File: src/rtl/hazard_scoreboard.sv
// -----------------------------------------------------------------------------
// hazard_scoreboard
//
// Tracks the destination registers of the instructions in the FWD_STAGES
// stages after decode (stage 0 = EX). For the instruction in decode it
// chooses forwarding sources, detects load-use hazards that need a stall,
// and produces the pipeline freeze, bubble and flush controls.
//
// Optional feature: define HAZARD_PERF_CNT_EN to build the 16-bit load-use
// stall counter. When it is undefined, stall_cnt is tied to zero and no
// counter flops exist. The port list is the same in both builds.
//
// Ports
//   clk, rst_n              clock, asynchronous active-low reset
//   id_valid                decode holds a real instruction
//   id_rs, id_rt            source register addresses
//   id_use_rs, id_use_rt    source is actually read
//   id_is_store             decode instruction is a store (rt = store data)
//   id_wr_en, id_wr_addr    decode instruction writes register id_wr_addr
//   id_is_load              decode instruction is a load
//   redirect                taken branch/jump resolved in decode
//   stall_ext               downstream freeze (memory busy)
//   perf_clr                synchronous clear of the stall counter
//   fwd_a, fwd_b            0 = regfile, k+1 = result of stage k
//   fwd_m                   late store-data forward from the load at mem
//   hold                    freeze PC and IF/ID register
//   bubble                  inject a NOP into EX
//   flush_id                clear IF/ID register
//   stall_cnt               load-use stall cycle count (saturating)
// -----------------------------------------------------------------------------
module hazard_scoreboard #(
  parameter int AW         = 5,
  parameter int FWD_STAGES = 2,
  parameter int LOAD_LAT   = 1,
  localparam int SW        = $clog2(FWD_STAGES + 1)
) (
  input  logic          clk,
  input  logic          rst_n,
  input  logic          id_valid,
  input  logic [AW-1:0] id_rs,
  input  logic [AW-1:0] id_rt,
  input  logic          id_use_rs,
  input  logic          id_use_rt,
  input  logic          id_is_store,
  input  logic          id_wr_en,
  input  logic [AW-1:0] id_wr_addr,
  input  logic          id_is_load,
  input  logic          redirect,
  input  logic          stall_ext,
  input  logic          perf_clr,
  output logic [SW-1:0] fwd_a,
  output logic [SW-1:0] fwd_b,
  output logic          fwd_m,
  output logic          hold,
  output logic          bubble,
  output logic          flush_id,
  output logic [15:0]   stall_cnt
);

  typedef struct packed {
    logic          valid;
    logic          wr_en;
    logic [AW-1:0] addr;
    logic          is_load;
  } entry_t;

  entry_t sb_q [FWD_STAGES];
  entry_t id_rec;
  logic   hz_stall;

  // An entry supplies a source only when it really writes that (nonzero)
  // register and decode really reads it.
  function automatic logic src_hit(entry_t e, logic [AW-1:0] src, logic use_src);
    return e.valid && e.wr_en && (e.addr == src) && (src != '0) && use_src;
  endfunction

  assign id_rec = '{valid: 1'b1, wr_en: id_wr_en, addr: id_wr_addr, is_load: id_is_load};

  // NOTE: every entry is reset, not just the valid bits, because a reset that
  // lands mid-stall must leave nothing that can match a source afterwards.
  // NOTE: sequential state uses non-blocking assignments so each entry takes
  // the pre-edge value of its predecessor regardless of statement order.
  always_ff @(posedge clk or negedge rst_n) begin
    if (!rst_n) begin
      for (int i = 0; i < FWD_STAGES; i++) sb_q[i] <= '0;
    end else if (!stall_ext) begin
      sb_q[0] <= (id_valid && !hz_stall) ? id_rec : '0;
      for (int i = 1; i < FWD_STAGES; i++) sb_q[i] <= sb_q[i-1];
    end
  end

  // Forwarding and hazard resolution. Scanning from the oldest stage down to
  // stage 0 leaves the youngest (lowest-index) match as the winner; older
  // matches are simply overwritten, so there is no fall-through.
  logic a_hit, a_load, b_hit, b_load, stall_a, stall_b;
  int   a_idx, b_idx;

  // NOTE: every signal written here gets a default first so no path can
  // leave one unassigned and infer a latch.
  always_comb begin
    a_hit   = 1'b0;
    a_load  = 1'b0;
    a_idx   = 0;
    b_hit   = 1'b0;
    b_load  = 1'b0;
    b_idx   = 0;
    stall_a = 1'b0;
    stall_b = 1'b0;
    fwd_a   = '0;
    fwd_b   = '0;
    fwd_m   = 1'b0;

    for (int i = FWD_STAGES - 1; i >= 0; i--) begin
      if (src_hit(sb_q[i], id_rs, id_use_rs)) begin
        a_hit  = 1'b1;
        a_load = sb_q[i].is_load;
        a_idx  = i;
      end
      if (src_hit(sb_q[i], id_rt, id_use_rt)) begin
        b_hit  = 1'b1;
        b_load = sb_q[i].is_load;
        b_idx  = i;
      end
    end

    if (a_hit) begin
      if (a_load && a_idx < LOAD_LAT) stall_a = 1'b1;
      else                            fwd_a   = SW'(a_idx + 1);
    end

    if (b_hit) begin
      if (b_load && b_idx < LOAD_LAT) begin
        // Store data is needed only at mem, so a load exactly one stage short
        // of forwardable can still feed it through the late mem-stage path.
        if (id_is_store && b_idx == LOAD_LAT - 1) fwd_m   = 1'b1;
        else                                      stall_b = 1'b1;
      end else begin
        fwd_b = SW'(b_idx + 1);
      end
    end

    hz_stall = stall_a | stall_b;
  end

  assign hold     = hz_stall | stall_ext;
  assign bubble   = hz_stall & ~stall_ext;
  // A redirect seen while frozen is dropped; decode re-asserts it once the
  // hold clears.
  assign flush_id = redirect & ~hold;

`ifdef HAZARD_PERF_CNT_EN
  logic [15:0] stall_cnt_q;

  always_ff @(posedge clk or negedge rst_n) begin
    if (!rst_n) begin
      stall_cnt_q <= '0;
    end else if (perf_clr) begin
      stall_cnt_q <= '0;
    end else if (bubble && stall_cnt_q != 16'hFFFF) begin
      stall_cnt_q <= stall_cnt_q + 16'd1;
    end
  end

  assign stall_cnt = stall_cnt_q;
`else
  logic unused_perf_clr;
  assign unused_perf_clr = perf_clr;
  assign stall_cnt       = '0;
`endif

endmodule

File: config.mk
export PLATFORM = ihp-sg13g2
export DESIGN_NAME = hazard_scoreboard
export DESIGN_NICKNAME = d
export VERILOG_FILES = /design/src/rtl/hazard_scoreboard.sv
export SDC_FILE = /design/constraint.sdc
export NUM_CORES = 1
export LEC_CHECK = 0
export BUFFER_PORTS_ARGS = -buffer_cell sg13g2_buf_2
export CELL_PAD_IN_SITES_DETAIL_PLACEMENT = 1
export CELL_PAD_IN_SITES_GLOBAL_PLACEMENT = 2
export CORE_UTILIZATION = 31
export CTS_CLUSTER_SIZE = 8
export DETAILED_ROUTE_END_ITERATION = 7
export PLACE_DENSITY_LB_ADDON = 0.12
export SYNTH_ARGS = -nofsm -noshare
export SYNTH_HDL_FRONTEND = slang
export SYNTH_SLANG_ARGS = --single-unit
File: constraint.sdc
create_clock -name clk -period 2.2 [get_ports clk]
set_clock_uncertainty 0.15 [all_clocks]
set_input_delay 0.11 -clock clk [delete_from_list [all_inputs] [get_ports clk]]
set_output_delay 0.11 -clock clk [all_outputs]
set_load 0.005 [all_outputs]
---- Word level (Yosys, flattened, before mapping) ----
Cells that the tools add are included.
storage, ports and cells
  bits in registers ....................... 16
  bits of input ports ..................... 26
  word-level logic and storage cells ...... 69
operators by class
  add/sub/neg operators ................... 2
  magnitude comparators ................... 2
  equality and inequality tests ........... 4
  muxes and demuxes ....................... 25
  bitwise logic cells ..................... 6
  reduce and logical (&&, ||, !) cells .... 22
operators with widths
  operator                                                      number
  less-than comparator 32 x 2 -> 1 bit (second input constant)  2
  logical NOT 32 bit                                            1
  == test 5 bit                                                 4
  2-to-1 mux 1 bit                                              20
  logical AND 1 bit                                             18
  nonzero test 5 bit                                            2
  2-to-1 mux 2 bit                                              4
  2-to-1 mux 8 bit                                              1
  adder 2 bit (second input constant)                           2
  AND 1 bit                                                     2
  NOT 1 bit                                                     2
  OR 1 bit                                                      2
  logical NOT 1 bit                                             1

---- Longest topological paths before layout ----
Gate-level depths: netlist of run 1.
  word-level depth ........................ 15
  depth in mapped cells ................... 5
  gate-level depth less buffers ........... 5

---- Worst setup path after synthesis of run 1 ----
OpenSTA, ideal clock, no wires.
  path type ............................... flip-flop to flip-flop
  start point ............................. reg sb_q[11] (netlist name)
  end point ............................... reg sb_q[10] (netlist name)
  setup time .............................. 0.119 ns
  data arrival time ....................... 0.976 ns
  path slack .............................. 0.954 ns
  cell stages (with the launch flop) ...... 6
  buffers on the path ..................... 0
  period minus slack after synthesis ...... 1.246 ns
  path through ............................ dfrbpq_1 xnor2_1 nand4_1 nor4_1 o21ai_1 a21o_1
on the way
  word-level cells in the longest chain between the ends .. 14
  elaborated cells on any way between the ends .. 29
  classes of those cells .................. 2 x order compare; 2 x eq/ne; 12 x mux; 1 x bitwise; 12 x reduce/logical
ends and longest elaborated chain
  element                                                                        RTL line  RTL
  from (decl)                                                                    67        entry_t sb_q [FWD_STAGES];
  branches (longest 10 deep; another with less-than comparator 32 x 2 -> 1 bit)  n/a
  OR 1 bit (*)                                                                   142       hz_stall = stall_a | stall_b;
  logical NOT 1 bit (*)                                                          87        sb_q[0] <= (id_valid && !hz_stall) ? id_rec : '0;
  logical AND 1 bit (*)                                                          87
  2-to-1 mux 8 bit (*)                                                           87
Every way passes the cells marked *.
A chain may end at the register's enable or synchronous reset.

---- Final worst setup path of run 1 ----
  start point ............................. reg sb_q[11] (netlist name)
  end point ............................... out flush_id
on the way
  word-level cells in the longest chain between the ends .. 14
  elaborated cells on any way between the ends .. 29
  classes of those cells .................. 2 x order compare; 2 x eq/ne; 11 x mux; 4 x bitwise; 10 x reduce/logical
ends and longest elaborated chain
  element                                                                        RTL line  RTL
  branches (longest 10 deep; another with less-than comparator 32 x 2 -> 1 bit)  n/a
  OR 1 bit (*)                                                                   142
  OR 1 bit (*)                                                                   145       assign hold = hz_stall | stall_ext;
  NOT 1 bit (*)                                                                  149       assign flush_id = redirect & ~hold;
  AND 1 bit (*)                                                                  149
  to (decl)                                                                      56        output logic flush_id,
Marked as above.

==> impl_metrics.json, run 1 <==
{
  "vdd_drop_max_uv": 1588,
  "cts_htree_levels": 2,
  "final_cell_count_no_fill": 159,
  "drt_iter0_drc": 19,
  "post_synth_num_cell_types": 23,
  "floorplan.die_area_sq_mm": 0.01246,
  "synthesis.area_sq_mm": 0.001820,
  "insertion_delay_ns": 0.19,
  "number_of_failing_hold_endpoints_at_the_final_stage": 0,
  "path_max_fanout": 4,
  "status": "complete, no violations",
  "clockRootBuffer": "buf_4",
  "synth_mux_area_frac": 0.06979,
  "initial_utilization": 0.3320,
  "crit_path_cell_trace": "xnor2_1 -> nand4_1 -> nor4_1 -> o21ai_1 -> and2_1 -> buf_2",
  "grt_pass1_vias": 981,
  "synth_comb_area_leader": "simple AND/OR/NAND/NOR gates",
  "finish.net_count": 186,
  "inserted_diodes": 0,
  "tightestPinTransition_ns": 0.4624,
  "synth.area.top_cells": "dfrbpq_1, xnor2_1, buf_1, xor2_1, mux2_1",
  "final.setup.tns_ns": 0,
  "grt_max_degree": 9,
  "power_per_cell_area_mw_per_mm2": 306.0,
  "rsz0062_at_grt": "no",
  "routed_wire_length_per_instance_um": 26.99,
  "cts_sinks": 15,
  "top_register": "sb_q",
  "synthDominantCellAreaShare": 0.4038,
  "vias": 832,
  "timing.critical_path.slowest_cell_delay_ns": 0.27,
  "tritoncts.num_buffers": 5,
  "post-route-period-util": 0.7157,
  "cp-start-kind": "flop",
  "post_synthesis_mean_instance_area_sq_um": 15.96,
  "via_density_per_instance": 5.233,
  "globalRouteTotalUtil": 0.05105,
  "floorplan_row_count": 19,
  "synth_simple_gate_area_share": 0.1974,
  "drc": 0,
  "tap_cells": 0,
  "achievable-frequency_mhz": 635.1,
  "grt_pass1_wl_um": 6566,
  "ios": 50,
  "holdCritPathClass": "in2async",
  "die_height_um": 111.6,
  "setup_viol": 0,
  "dpl.hpwl_um": 3608,
  "grt_antenna_before_repair": 0,
  "worst_setup_hold_path_clk_slew_ns": 0.04,
  "drv_cap": 0,
  "worst_path_max_delay_cell": "nor4_1",
  "grt-ovfl-total": 0,
  "timing.slew.headroom": 0.8156,
  "part_of_the_yosys_area_used_for_sequential_elements": 0.4038,
  "leakage_nw": 196.3,
  "drive_above_1_share": 0.2327,
  "largest_register_ffs": 15,
  "dp_slack_ns": 0.6066,
  "firstDrtPassIters": 4,
  "portBuffers": 32,
  "chipWidth_um": 111.6,
  "drv_fanout": 0,
  "synth_cells": 114,
  "post_cts_resized": 0,
  "critPathArrivalTime_ns": 1.31,
  "core_outline_area_sq_mm": 0.005481,
  "synth-seq-cells": 15,
  "post_synth_xor_area_fraction": 0.1595,
  "finalWorstSetupSlack_ns": 0.6254,
  "biggestRegsByFlops": "sb_q x15",
  "synth_area_leader_cell": "dfrbpq_1",
  "required_time_worst_endpoint_ns": 1.94,
  "end_kind": "output port",
  "critPathLaunch": "sb_q[11]",
  "drv_slew": 0,
  "worstSetupPathType": "reg2out",
  "syn2layout_area_growth_pct": 26.52,
  "cts_setup_buffers": 0,
  "synth-compound-area-share": 0.09073,
  "clock_tree.buffer_depth": 2,
  "timing.rr.start": "sb_q[11]",
  "route.final.wire_length_um": 4291,
  "ant_nets": 0,
  "yosysWarnings": 1,
  "tritoncts": "done",
  "layout_min_cycle_time_ns": 1.575,
  "dp.cells": 146,
  "place_congestion": 0.4866
}
[layer usage]
metal	up-vias	global-route usage	wire length, um	share of wire
Metal1	463	-	-	-
Metal2	365	0.1295	2391	0.56
Metal3	4	0.08062	1894	0.44
Metal4	0	0	5	0.0012
Metal5	-	0	0	0
[where the power goes]
part | internal (mW) | switching, mW
clock | 0.0845 | 0.0684
sequential | 0.410 | 0.0245
combinational | 0.0669 | 0.0496
total | 0.562 | 0.143
[metrics by stage]
stage	total power [mW]	cell area [sq um]	hold slack, ns	util
after CTS	0.7099	2302	0.02437	0.4201
after global placement	0.5435	2110	0.1470	0.3850
after global routing	0.7443	2302	0.01893	0.4201
after floorplan	0.5070	1929	0.05701	-
after detailed placement	0.5471	2110	0.1502	0.3850
final	0.7046	2302	0.02528	0.4201
[cell usage after synthesis, drive strengths merged]
cell     n
nor4     5
nand2    3
a21o     9
mux2     7
a221oi   1
xnor2   11
or4      1
a21oi    1
tielo    1
buf     18
nor2b    3
nor3     2
nand3    1
o21ai    3
nor2     4
and3     2
inv      1
nand4    3
xor2     9
dfrbpq  15
nand2b   3
and2     9
or2      2
[final cells by class]
cell class	count	area, sq um
timing repair buffer	42	426.4
fill	396	3179
tie	16	116.1
inverter	1	5.443
multi-input combinational	79	941.7
sequential	15	734.8
clock buffer	5	72.58
clock inverter	1	5.443
[worst max-delay path: cells and delay by family, from the launching register on]
family,cells,cell delay [ns]
flops,1,0.24
xor+xnor,1,0.12
simple gates,3,0.54
buf+inv,1,0.08
compound gates,1,0.15
[path summary, 6_finish.rpt]
kind                             to  slack [ns]  cells after the start
min                        sb_q[11]        0.03                      1
max                        flush_id        0.63                      6
min in group clk            sb_q[8]        0.04                      3
min reg2reg                 sb_q[7]        0.17                      1
max in group asynchronous   sb_q[2]        1.57                      2
max reg2reg                sb_q[10]        0.63                      5
[layout by cell type (no fill, tap or decap)]
cell / count
nand4_1: 3
a21o_1: 9
xnor2_1: 11
a21oi_1: 1
nor2_1: 4
nor3_1: 2
and2_1: 9
nand2b_1: 3
nor2b_1: 3
inv_1: 2
and3_1: 2
nand3_1: 1
nor4_1: 5
o21ai_1: 3
nand2_1: 3
or4_1: 1
tielo: 16
or2_1: 2
buf_4: 5
xor2_1: 9
buf_2: 32
dlygate4sd3_1: 7
buf_1: 3
mux2_1: 7
dfrbpq_1: 15
a221oi_1: 1
[cell families after synthesis]
kind of cell,count (synthesis)
flip-flops,15
XOR/XNOR,20
AND/OR/NAND/NOR,38
multiplexers,7
other,1
buffers and inverters,19
AO/OA/AOI/OAI,14
[timing repair]
action                                  CTS  global route
hold endpoints to repair                  7             0
hold buffers                              7             0
endpoints found under the setup margin    0             0
Power figures use the tool's default switching activity.
==> inputs of run 2 (changes only) <==
Settings changed: CORE_UTILIZATION 31 to 26.
Clock period 2.2 ns to 1.4 ns, I/O delays scaled along.
==> run 2 against run 1 <==
  * The run now ends with setup timing unresolved
  * Register-to-register slack worse by 0.67 ns
  * First-iteration DRC count grew to 2.8 times the previous value
  * Via count grew 12%
  * Hold slack better by 0.14 ns
  * Critical path depth rose by 8
  * Largest cell class unchanged
  * Largest power group unchanged
  * Highest routed layer unchanged
==> impl_metrics.json, run 2 (same netlist as run 1, synthesis figures left out) <==
{
  "status": "finished, violations left",
  "failed_checks": "setup timing",
  "ios": 50,
  "vdd_drop_max_uv": 5031,
  "tap_cells": 0,
  "drv_slew": 0,
  "most-common-layout-cells": "buf_2, buf_1, tielo, xnor2_1, dfrbpq_1",
  "grt-ovfl-total": 0,
  "required_time_worst_endpoint_ns": 1.32,
  "via_density_per_instance": 4.926,
  "vias": 931,
  "setup_viol": 3,
  "power.total_mw": 1.154,
  "drv_fanout": 0,
  "grt_max_degree": 9,
  "grt_pass1_wl_um": 6789,
  "cts_sinks": 15,
  "firstDrtPassIters": 2,
  "layout_commonest_cell": "buf_2",
  "ant_nets": 0,
  "worst_setup_hold_path_clk_slew_ns": 0.04,
  "syn2layout_area_growth_pct": 42.47,
  "drt_iter0_drc": 53,
  "biggestRegsByFlops": "sb_q x15",
  "grt_pass1_vias": 1008,
  "power_per_cell_area_mw_per_mm2": 445.1,
  "largest_register_ffs": 15,
  "route.final.wire_length_um": 4795,
  "leakage_nw": 245.4,
  "worstSetupPathType": "reg2reg",
  "floorplan_row_count": 21,
  "chipWidth_um": 118.7,
  "routed_wire_length_per_instance_um": 25.37,
  "rsz0062_at_grt": "yes",
  "clock_tree.buffer_depth": 2,
  "critPathArrivalTime_ns": 1.36,
  "dpl.hpwl_um": 3741,
  "post-route-period-util": 1.035,
  "timing.slew.headroom": 0.9037,
  "filler_cell_count": 488,
  "floorplan.die_area_sq_mm": 0.01408,
  "fin_util": 0.3933,
  "place_congestion": 0.4552,
  "cp-start-kind": "flop",
  "tightestPinTransition_ns": 0.2414,
  "layout_min_cycle_time_ns": 1.449,
  "drv_cap": 0,
  "finish.net_count": 216,
  "insertion_delay_ns": 0.18,
  "achievable-frequency_mhz": 690.3,
  "globalRouteTotalUtil": 0.04586,
  "tritoncts": "done",
  "tritoncts.num_buffers": 5,
  "drive_above_1_share": 0.2698,
  "portBuffers": 32,
  "path_max_fanout": 3,
  "clockRootBuffer": "buf_4",
  "cts_htree_levels": 2,
  "holdCritPathClass": "reg2reg",
  "finalWorstSetupSlack_ns": -0.04870,
  "grt_antenna_before_repair": 0,
  "drc": 0,
  "top_register": "sb_q",
  "initial_utilization": 0.2761,
  "number_of_failing_hold_endpoints_at_the_final_stage": 0,
  "end_kind": "flop",
  "die_height_um": 118.7,
  "inserted_diodes": 0,
  "core_outline_area_sq_mm": 0.006592
}
-- run 2: cell types whose count changed in the layout (fill, tap and decap cells not counted), moves of 2 or more --
cell           previous run  this run
dfrbpq_1                 15        10
dfrbpq_2                  0         5
nor4_2                    0         2
buf_1                     3        27
dlygate4sd3_1             7         9
buf_2                    32        35
nor4_1                    5         3
-- run 2: repair_timing --
action / in CTS / in global routing
pin swaps: 5 / 10
endpoints found under the setup margin: 5 / 15
setup buffers: 2 / 17
hold buffers: 9 / 0
resized for setup: 4 / 7
endpoints found under the hold margin: 17 / 0
-- run 2: worst paths after layout --
| path | to | startpoint | cells past startpoint | slack, ns |
|---|---|---|---|---|
| max in group asynchronous | sb_q[2] | rst_n | 3 | 0.44 |
| setup reg to reg | sb_q[4] | sb_q[12] | 14 | -0.05 |
| setup / recovery | sb_q[4] | sb_q[12] | 14 | -0.05 |
| hold / removal | sb_q[7] | sb_q[7] | 1 | 0.17 |
| hold reg to reg | sb_q[7] | sb_q[7] | 1 | 0.17 |
| min in group asynchronous | sb_q[15] | rst_n | 2 | 0.35 |
-- run 2: per-layer routing --
metal / wire length [um] / track usage / part of all wire / vias up
Metal1: - / - / - / 516
Metal5: 0 / 0 / 0 / -
Metal2: 2770 / 0.1159 / 0.58 / 412
Metal4: 25 / 0 / 0.0052 / 0
Metal3: 1999 / 0.07270 / 0.42 / 3
-- run 2: power breakdown --
group          internal [mW]  switching (mW)
registers              0.649          0.0322
logic                  0.134           0.102
clock network          0.133           0.103
-- run 2: final cells by class --
| class | count | area, sq um | share of cell area |
|---|---|---|---|
| Tie cell | 16 | 116.1 | 0.04479 |
| Clock inverter | 1 | 5.443 | 0.002099 |
| Sequential cell | 15 | 743.9 | 0.2869 |
| Clock buffer | 5 | 72.58 | 0.02799 |
| Inverter | 1 | 5.443 | 0.002099 |
| Timing Repair Buffer | 72 | 675.0 | 0.2603 |
| Multi-Input combinational cell | 79 | 974.3 | 0.3758 |
-- run 2: worst max-delay path, cell delays in order, from the launching register on --
cell and delay, ns:
dfrbpq_2 0.20, buf_2 0.09, buf_1 0.07, buf_1 0.06
buf_1 0.06, buf_1 0.06, buf_1 0.06, buf_1 0.06
buf_1 0.06, buf_1 0.06, buf_1 0.07, buf_1 0.07
buf_1 0.07, buf_1 0.08, mux2_1 0.09
-- run 2: metrics by stage --
stage / setup slack, ns / setup TNS, ns / cell area (sq um) / std cells / hold slack [ns]
2_1_floorplan: 0.1541 / 0 / 1929 / 129 / 0.01701
3_3_place_gp: 0.02611 / 0 / 2201 / 157 / 0.1070
3_5_place_dp: 0.03992 / 0 / 2201 / 157 / 0.1123
4_1_cts: -0.03342 / -0.06283 / 2455 / 173 / 0.1746
5_1_grt: -0.1420 / -1.066 / 2593 / 189 / 0.1926
6_report: -0.04870 / -0.08412 / 2593 / 189 / 0.1701
==> inputs of run 3 (changes only) <==
Settings changed: CORE_UTILIZATION 26 to 29.
Clock period 1.4 ns to 1.55 ns, I/O delays scaled along.
==> run 3 against run 2 <==
  * The run now ends clean
  * Cell area down 6.6%
  * Critical path depth down 7
  * Via count down 7.1%
  * Setup slack better by 0.12 ns
  * Wire length down 7.7%
  * Global-route usage up 0.17 points
  * Clock power down 8.9%
  * Clock-buffer cell count unchanged
  * Sequential power down 10%
  * Largest cell class unchanged
  * Largest power group unchanged
  * Highest routed layer unchanged
==> impl_metrics.json, run 3 (same netlist as run 1, synthesis figures left out) <==
{
  "required_time_worst_endpoint_ns": 1.32,
  "crit_path_cell_trace": "buf_1 -> xor2_1 -> nor4_1 -> and3_2 -> o21ai_1 -> and2_1 -> buf_2",
  "critPathLaunch": "sb_q[13]",
  "initial_utilization": 0.3058,
  "routed_wire_length_per_instance_um": 26.04,
  "status": "complete, no violations",
  "critPathBufInv": 2,
  "drt_iter0_drc": 43,
  "critPathArrivalTime_ns": 1.25,
  "portBuffers": 32,
  "timing.critical_path.slowest_cell_delay_ns": 0.20,
  "grt_antenna_before_repair": 0,
  "drive_above_1_share": 0.2412,
  "final_design_area_no_fill_sq_mm": 0.002420,
  "path_max_fanout": 3,
  "holdCritPathClass": "in2reg",
  "via_density_per_instance": 5.088,
  "tritoncts": "done",
  "finish.net_count": 197,
  "leakage_nw": 219.5,
  "die_height_um": 114.2,
  "top_register": "sb_q",
  "post-route-period-util": 0.9523,
  "clockRootBuffer": "buf_4",
  "finalWorstSetupSlack_ns": 0.07394,
  "syn2layout_area_growth_pct": 33.00,
  "clock_tree.buffer_depth": 2,
  "route.final.wire_length_um": 4427,
  "cell_family_with_the_largest_share_of_critical_path_delay": "simple AND/OR/NAND/NOR gates",
  "fin_util": 0.4067,
  "tightestPinTransition_ns": 0.2396,
  "insertion_delay_ns": 0.19,
  "globalRouteTotalUtil": 0.04753,
  "vdd_drop_max_uv": 2703,
  "worst_setup_hold_path_clk_slew_ns": 0.04,
  "biggestRegsByFlops": "sb_q x15",
  "most-common-layout-cells": "buf_2, tielo, dfrbpq_1, xnor2_1, buf_1",
  "area.sequential_sq_um": 736.6,
  "ant_nets": 0,
  "layout_commonest_cell": "buf_2",
  "place_congestion": 0.4857,
  "cp-start-kind": "flop",
  "drv_fanout": 0,
  "holdCritStartpoint": "id_valid",
  "final.setup.tns_ns": 0,
  "inserted_diodes": 0,
  "achievable-frequency_mhz": 677.5,
  "tap_cells": 0,
  "grt_pass1_vias": 991,
  "firstDrtPassIters": 4,
  "ios": 50,
  "drv_cap": 0,
  "dpl.hpwl_um": 3663,
  "chipWidth_um": 114.2,
  "multi_input_comb_area_sq_um": 952.6,
  "layout_min_cycle_time_ns": 1.476,
  "floorplan.die_area_sq_mm": 0.01305,
  "grt-ovfl-total": 0,
  "grt_pass1_wl_um": 6357,
  "filler_cell_count": 434,
  "worstSetupPathType": "reg2out",
  "placement.cell_area_sq_mm": 0.002161,
  "end_kind": "output port",
  "drv_slew": 0,
  "timing.slew.headroom": 0.9044,
  "setup_viol": 0,
  "vias": 865,
  "floorplan_row_count": 20,
  "number_of_failing_hold_endpoints_at_the_final_stage": 0,
  "core_outline_area_sq_mm": 0.005951,
  "drc": 0,
  "dp_slack_ns": 0.1668,
  "tritoncts.num_buffers": 5,
  "cts_htree_levels": 2,
  "timing.rr.start": "sb_q[13]",
  "grt_max_degree": 9,
  "worst_path_max_delay_cell": "dfrbpq_1",
  "largest_register_ffs": 15,
  "power_per_cell_area_mw_per_mm2": 418.9,
  "cts_sinks": 15
}
## run 3: routing by layer
layer / wire length, um / share of wire / vias to the layer above / track usage
Metal1: - / - / 481 / -
Metal4: 13 / 0.0029 / 0 / 0
Metal3: 2009 / 0.45 / 2 / 0.07653
Metal5: 0 / 0 / - / 0
Metal2: 2403 / 0.54 / 382 / 0.1185
## run 3: timing repair
| action | CTS | global route |
|---|---|---|
| setup buffers | 0 | 4 |
| hold buffers | 9 | 0 |
| gates resized for setup | 0 | 3 |
| setup endpoints to repair | 0 | 3 |
| hold endpoints to repair | 17 | 0 |
## run 3: final timing paths
| kind | to | depth (start not counted) | slack (ns) |
|---|---|---|---|
| hold reg to reg | sb_q[6] | 1 | 0.17 |
| max in group asynchronous | sb_q[4] | 3 | 0.58 |
| setup / recovery | flush_id | 7 | 0.07 |
| setup reg to reg | sb_q[11] | 8 | 0.15 |
| min in group asynchronous | sb_q[14] | 2 | 0.36 |
| hold / removal | sb_q[8] | 5 | 0.15 |
## run 3: tightest hold or removal path: cells and delay by family
kind,cells,cell delay [ns]
compound gates,2,0.20
buf+inv,1,0.06
simple gates,2,0.12
## run 3: cell type report
class,count,share of cell area
repair buffers,53,0.2196
clock inverters,1,0.002249
inverters,1,0.002249
tie cells,16,0.04798
clock buffers,5,0.02999
flip-flops and latches,15,0.3043
multi-input cells,79,0.3936
## run 3: where the power goes
group	internal, mW	switching [mW]	total (mW)
clock	0.120	0.0946	0.215
combinational	0.106	0.0795	0.185
sequential	0.583	0.0303	0.614
## run 3: metrics by stage
step / total power, mW / hold slack [ns] / cells
final: 1.014 / 0.1486 / 170
after global routing: 1.063 / 0.1586 / 170
after CTS: 1.017 / 0.1483 / 167
after detailed placement: 0.7841 / 0.1193 / 152
after global placement: 0.7803 / 0.1145 / 152
after floorplan: 0.7197 / 0.02451 / 129
